==> src/rtl/fp_pkg.sv <==
// Shared floating-point definitions: flag bit positions, operand classes, bias helper.
package fp_pkg;

    localparam int FLG_INVALID   = 3;
    localparam int FLG_OVERFLOW  = 2;
    localparam int FLG_UNDERFLOW = 1;
    localparam int FLG_INEXACT   = 0;

    typedef enum logic [1:0] {
        ZERO,
        NORM,
        INF,
        NAN
    } fp_class_e;

    function automatic int fp_bias(input int exp_w);
        return (1 << (exp_w - 1)) - 1;
    endfunction

endpackage

==> src/rtl/fp_mul_round.sv <==
// Combinational normalise / round-to-nearest-even / pack of a raw mantissa product.
// Flag output exists only when FP_MUL_FLAGS_EN is defined.
module fp_mul_round
    import fp_pkg::*;
#(
    parameter int EXP_W = 8,
    parameter int MAN_W = 23
) (
    input  fp_class_e                 cls_i,
    input  logic                      sign_i,
    input  logic signed [EXP_W+1:0]   exp_i,
    input  logic [2*MAN_W+1:0]        prod_i,
    output logic [EXP_W+MAN_W:0]      p_o
`ifdef FP_MUL_FLAGS_EN
    ,
    output logic [3:0]                flags_o
`endif
);

    localparam int PW = 2 * MAN_W + 2;
    localparam int EW = EXP_W + 2;
    localparam logic signed [EW-1:0] EXP_MAX = EW'((1 << EXP_W) - 1);

    logic                   top;
    logic [PW-2:0]          nrm;
    logic [MAN_W-1:0]       man;
    logic                   guard;
    logic                   sticky;
    logic                   rnd;
    logic [MAN_W:0]         man_r;
    logic signed [EW-1:0]   exp_n;
    logic                   ovf;
    logic                   unf;

    always_comb begin
        top    = prod_i[PW-1];
        // Product lies in [1,4); left-align so the hidden bit is dropped at nrm[PW-1].
        nrm    = top ? prod_i[PW-2:0] : {prod_i[PW-3:0], 1'b0};
        man    = nrm[PW-2 -: MAN_W];
        guard  = nrm[MAN_W];
        sticky = |nrm[MAN_W-1:0];
        rnd    = guard & (sticky | man[0]);
        man_r  = {1'b0, man} + {{MAN_W{1'b0}}, rnd};
        exp_n  = exp_i + $signed({{(EW-1){1'b0}}, top}) + $signed({{(EW-1){1'b0}}, man_r[MAN_W]});
        ovf    = (exp_n >= EXP_MAX);
        unf    = (exp_n <= 0);
    end

    always_comb begin
        p_o = {sign_i, {(EXP_W + MAN_W){1'b0}}};
        case (cls_i)
            NAN:  p_o = {1'b0, {EXP_W{1'b1}}, 1'b1, {(MAN_W - 1){1'b0}}};
            INF:  p_o = {sign_i, {EXP_W{1'b1}}, {MAN_W{1'b0}}};
            ZERO: p_o = {sign_i, {(EXP_W + MAN_W){1'b0}}};
            default: begin
                if (ovf)
                    p_o = {sign_i, {EXP_W{1'b1}}, {MAN_W{1'b0}}};
                else if (!unf)
                    p_o = {sign_i, exp_n[EXP_W-1:0], man_r[MAN_W-1:0]};
            end
        endcase
    end

`ifdef FP_MUL_FLAGS_EN
    always_comb begin
        flags_o = 4'b0000;
        if (cls_i == NAN) begin
            flags_o[FLG_INVALID] = 1'b1;
        end else if (cls_i == NORM) begin
            flags_o[FLG_OVERFLOW]  = ovf;
            flags_o[FLG_UNDERFLOW] = unf;
            flags_o[FLG_INEXACT]   = ovf | unf | guard | sticky;
        end
    end
`endif

endmodule

==> src/rtl/fp_mul_pipe.sv <==
// Three-stage pipelined FP multiplier (FTZ, round-to-nearest-even) with valid/ready and flush.
// Define FP_MUL_FLAGS_EN to add the per-result out_flags port.
module fp_mul_pipe
    import fp_pkg::*;
#(
    parameter int EXP_W = 8,
    parameter int MAN_W = 23,
    parameter int TAG_W = 4,
    localparam int DATA_W = 1 + EXP_W + MAN_W
) (
    input  logic              clk,
    input  logic              rst_n,
    input  logic              flush,
    input  logic              in_valid,
    output logic              in_ready,
    input  logic [DATA_W-1:0] in_a,
    input  logic [DATA_W-1:0] in_b,
    input  logic [TAG_W-1:0]  in_tag,
    output logic              out_valid,
    input  logic              out_ready,
    output logic [DATA_W-1:0] out_p,
    output logic [TAG_W-1:0]  out_tag
`ifdef FP_MUL_FLAGS_EN
    ,
    output logic [3:0]        out_flags
`endif
);

    localparam int EW   = EXP_W + 2;
    localparam int SW   = MAN_W + 1;
    localparam int BIAS = fp_bias(EXP_W);

    function automatic fp_class_e classify(input logic [EXP_W-1:0] e, input logic [MAN_W-1:0] m);
        if (e == '0) return ZERO;
        if (&e) return (m == '0) ? INF : NAN;
        return NORM;
    endfunction

    // Handshake: a pair transfers when in_valid & in_ready; a result transfers when
    // out_valid & out_ready. The whole pipe advances in lockstep whenever the output
    // slot is empty or being consumed, so in_ready equals that advance condition.
    logic advance;
    logic v1_q, v2_q, v3_q;

    fp_class_e              cls_a, cls_b, cls1_d, cls1_q, cls2_q;
    logic                   sign1_d, sign1_q, sign2_q;
    logic signed [EW-1:0]   exp1_d, exp1_q, exp2_q;
    logic [SW-1:0]          ma1_q, mb1_q;
    logic [2*SW-1:0]        prod2_q;
    logic [TAG_W-1:0]       tag1_q, tag2_q, tag3_q;
    logic [DATA_W-1:0]      p3_d, p3_q;

    assign advance   = !v3_q | out_ready;
    assign in_ready  = advance;
    assign out_valid = v3_q;
    assign out_p     = p3_q;
    assign out_tag   = tag3_q;

    always_comb begin
        cls_a   = classify(in_a[DATA_W-2 -: EXP_W], in_a[MAN_W-1:0]);
        cls_b   = classify(in_b[DATA_W-2 -: EXP_W], in_b[MAN_W-1:0]);
        sign1_d = in_a[DATA_W-1] ^ in_b[DATA_W-1];
        exp1_d  = {2'b00, in_a[DATA_W-2 -: EXP_W]} + {2'b00, in_b[DATA_W-2 -: EXP_W]} - EW'(BIAS);
        if (cls_a == NAN || cls_b == NAN ||
            (cls_a == INF && cls_b == ZERO) || (cls_a == ZERO && cls_b == INF))
            cls1_d = NAN;
        else if (cls_a == INF || cls_b == INF)
            cls1_d = INF;
        else if (cls_a == ZERO || cls_b == ZERO)
            cls1_d = ZERO;
        else
            cls1_d = NORM;
    end

    // Flush outranks advance; only the valid bits need clearing.
    always_ff @(posedge clk or negedge rst_n) begin
        if (!rst_n) begin
            v1_q <= 1'b0;
            v2_q <= 1'b0;
            v3_q <= 1'b0;
        end else if (flush) begin
            v1_q <= 1'b0;
            v2_q <= 1'b0;
            v3_q <= 1'b0;
        end else if (advance) begin
            v1_q <= in_valid;
            v2_q <= v1_q;
            v3_q <= v2_q;
        end
    end

    always_ff @(posedge clk) begin
        if (advance) begin
            cls1_q  <= cls1_d;
            sign1_q <= sign1_d;
            exp1_q  <= exp1_d;
            ma1_q   <= {1'b1, in_a[MAN_W-1:0]};
            mb1_q   <= {1'b1, in_b[MAN_W-1:0]};
            tag1_q  <= in_tag;
            cls2_q  <= cls1_q;
            sign2_q <= sign1_q;
            exp2_q  <= exp1_q;
            prod2_q <= {{SW{1'b0}}, ma1_q} * {{SW{1'b0}}, mb1_q};
            tag2_q  <= tag1_q;
        end
    end

`ifdef FP_MUL_FLAGS_EN
    logic [3:0] flags3_d, flags3_q;
    assign out_flags = flags3_q;
`endif

    fp_mul_round #(
        .EXP_W (EXP_W),
        .MAN_W (MAN_W)
    ) u_round (
        .cls_i   (cls2_q),
        .sign_i  (sign2_q),
        .exp_i   (exp2_q),
        .prod_i  (prod2_q),
        .p_o     (p3_d)
`ifdef FP_MUL_FLAGS_EN
        ,
        .flags_o (flags3_d)
`endif
    );

    always_ff @(posedge clk or negedge rst_n) begin
        if (!rst_n) begin
            p3_q     <= '0;
            tag3_q   <= '0;
`ifdef FP_MUL_FLAGS_EN
            flags3_q <= '0;
`endif
        end else if (advance) begin
            p3_q     <= p3_d;
            tag3_q   <= tag2_q;
`ifdef FP_MUL_FLAGS_EN
            flags3_q <= flags3_d;
`endif
        end
    end

endmodule

==> config.mk <==
export PLATFORM = ihp-sg13g2
export DESIGN_NAME = fp_mul_pipe
export DESIGN_NICKNAME = d
export VERILOG_FILES = /design/src/rtl/fp_pkg.sv /design/src/rtl/fp_mul_round.sv /design/src/rtl/fp_mul_pipe.sv
export SDC_FILE = /design/constraint.sdc
export NUM_CORES = 2
export LEC_CHECK = 0
export ABC_AREA = 1
export BUFFER_PORTS_ARGS = -buffer_cell sg13g2_buf_2
export CAP_MARGIN = 0
export CORE_ASPECT_RATIO = 0.7
export CORE_MARGIN = 25
export CORE_UTILIZATION = 59
export CTS_BUF_LIST = sg13g2_buf_4 sg13g2_buf_8 sg13g2_buf_16
export DETAILED_ROUTE_END_ITERATION = 10
export MAX_ROUTING_LAYER = Metal4
export PLACE_DENSITY = 0.81
export SLEW_MARGIN = 20
export SYNTH_ARGS = -nofsm -noshare
export SYNTH_HDL_FRONTEND = slang
export SYNTH_HIERARCHICAL = 1
export SYNTH_SLANG_ARGS = --single-unit
==> constraint.sdc <==
create_clock -name clk -period 10.85 [get_ports clk]
set_input_delay 0.5425 -clock clk [delete_from_list [all_inputs] [get_ports clk]]
set_output_delay 0.5425 -clock clk [all_outputs]
set_load 0.005 [all_outputs]
==> results.md <==
- Status: finished with violations
- Failing checks: fanout limit
- Grt Metal4 use: 0.510%
- CTS tree: done
- Register area: 8180 sq um
- Well-Tap Cells: 0
- Data required time at the worst endpoint: 11040 ps
- Worst Setup End Kind: flip-flop
- # diodes: 0
- GRT Metal2 Usage: 23.6%
- Final Slew Violations: 0
- Share of layout cells above drive strength 1: 7.51%
- Detailed Routing Iterations Pass 1: 5
- Multi-input gate area in the final layout: 40200 sq um
- RSZ-0062 raised after global routing: no
- Clock Latency Late Sink: 310 ps
- Starting Density: 59.7%
- Clock-pin slew on the worst setup and hold paths: 30 ps
- H-tree depth: 5
- Hold crit path type: flip-flop to flip-flop
- Initial DRC count: 1500
- Worst setup SP type: flip-flop
- Synth top area share: 14.9%
- Synth cell types: 36
- Nets: 5250
- Number of port buffers: 110
- Die Wd: 415 microns
- # IOs: 111
- Vias in the first global route: 29600
- Worst-path maximum fanout: 8
- Final Critical Period: 4980 ps
- Max incr delay on CP: 300 ps
- Post-CTS sizing: 0
- Fmax: 0.201 GHz
- Post-Syn Instances: 4896
- Primary FF master, synth: dfrbpq_1
- # Max-Cap Violations: 0
- Remaining DRCs: 0
- Setup TNS: 0 ps
- #FFs+latches synth: 167
- Clock Skew: 22.6 ps
- Post-CTS Hold Fix Bufs: 0
- Final period util: 45.9%
- CP most frequent cell: nand2_2
- Cell Area, Synth: 55100 sq um
- Setup bufs post-CTS: 0
- Final hold vios: 0
- Synth top cells by count: 952 x nand2_1, 564 x inv_1, 496 x xor2_1
- Leading area contributor after synthesis: dfrbpq_1
- Die Area: 127000 sq um
- WL final: 114 mm
- Area grow syn2layout: 4.01%
- Wire length per cell: 22.0 microns
- CTS Root Cell: buf_16
- Initial antenna violation count: 1
- Largest net degree at the start of global routing: 17
- Largest cells by area after synthesis: dfrbpq_1 15%, xor2_1 13%, nand2_1 13%
- Synth warn: 4
- Arrival time at the worst endpoint: 5170 ps
- Metal3 Track Usage GR: 22.0%
- ANT nets after route: 0
- Post-synthesis area per instance: 11.3 sq um
- Pins over their fanout limit: 1
- Routability cong.: 0.638
- Cell Rows: 67
- Fill count: 5223
- Post-synthesis sequential area ratio: 14.9%
- Gr ovfl total: 0
- Worst-Margin Slew: 872 ps
- Max stage delay cell, worst path: xor2_1
- Clk sinks: 167
- CTS Buf Count: 49
- Total core area: 92300 sq um
- Vias/cell: 5.64
- Final setup violation count: 0
- Setup CP Type: flip-flop to flip-flop
- Via count: 29200
- Most numerous cell in the Yosys netlist: nand2_1
- Gr busiest metal: Metal2
- GRT Resource Usage Total: 15.9%
- DIE HEIGHT: 306 microns
- Worst rel slew slack: 65.2%
- First-pass GRT wire length: 178 mm
- Post-DP HPWL: 96.8 mm
- Clock Tree Buf Depth: 3
-- path summary, 6_finish.rpt --
check | from | to | slack [ps] | depth (start not counted)
max in group asynchronous | rst_n | out_valid | 9850 | 3
min | exp1_q[1] | exp2_q[1] | 290 | 2
min reg2reg | exp1_q[1] | exp2_q[1] | 290 | 2
min in group asynchronous | rst_n | out_p[13] | 460 | 1
max | ma1_q[8] | prod2_q[44] | 5870 | 39
max reg2reg | ma1_q[8] | prod2_q[44] | 5870 | 39
-- critical path: cells and delay by family, from the launching register on --
family	cells	cell delay, ps
xor+xnor	13	2350
buf+inv	3	760
flops	1	280
simple gates	23	1500
-- placed cells by master (no fill, tap or decap), types with 4 or more instances in the layout --
cell / n
inv_1: 571
a21o_1: 106
nand2b_2: 12
tiehi: 128
nand2_1: 952
nand4_1: 15
o21ai_1: 165
buf_2: 110
a22oi_1: 55
xnor2_1: 471
nor3_1: 15
a221oi_1: 4
nor3_2: 26
nand3b_1: 8
nor2_1: 434
nand2_2: 144
buf_16: 49
a21oi_1: 349
nand2b_1: 135
a21oi_2: 4
or2_2: 7
inv_2: 12
nand3_1: 178
and2_1: 136
xor2_1: 496
or2_1: 10
nor2b_1: 111
dfrbpq_1: 167
buf_1: 206
nor2_2: 19
nor4_1: 15
mux2_1: 66
-- metal layers --
metal	vias to the layer above	wire length [microns]
Metal4	0	5020
Metal2	12800	50500
Metal3	726	58500
Metal5	-	0
Metal1	15700	-
-- area by class of cell --
cell class,count,area share [%]
Clock buffer,49,3.88
Tie cell,128,1.62
Sequential cell,167,14.3
Timing Repair Buffer,316,4.35
Clock inverter,7,0.0665
Multi-Input combinational cell,3936,70.2
Inverter,579,5.57
-- flip-flops by register name (all words and copies together) (netlist names), 2 cells and up --
signal	count
ma1_q	23
tag1_q	4
exp2_q	10
prod2_q	48
exp1_q	10
out_p	32
cls1_q	2
mb1_q	23
out_tag	4
cls2_q	2
tag2_q	4
-- metrics by stage --
step | setup WS, ps | std cells | hold WS [ps] | area, sq um | util (%)
final | 5870 | 5182 | 290 | 57300 | 62.1
after global routing | 5570 | 5182 | 255 | 57300 | 62.1
after CTS | 6050 | 5182 | 261 | 57300 | 62.1
after detailed placement | 6040 | 5126 | 284 | 55000 | 59.6
after global placement | 6240 | 5126 | 281 | 55000 | 59.6
after floorplan | 7070 | 5023 | 266 | 56000 | -
-- kinds of logic after synthesis --
family | after synthesis | synth area share (%)
AO/OA/AOI/OAI | 683 | 12.2
AND/OR/NAND/NOR | 2220 | 33.2
XOR/XNOR | 967 | 25.5
other | 1 | 0.0132
buffers and inverters | 792 | 12.1
flip-flops | 167 | 14.9
multiplexers | 66 | 2.17
Power is not shown: default switching activity piles up to over one toggle a cycle in this logic, so the estimate is an artifact.
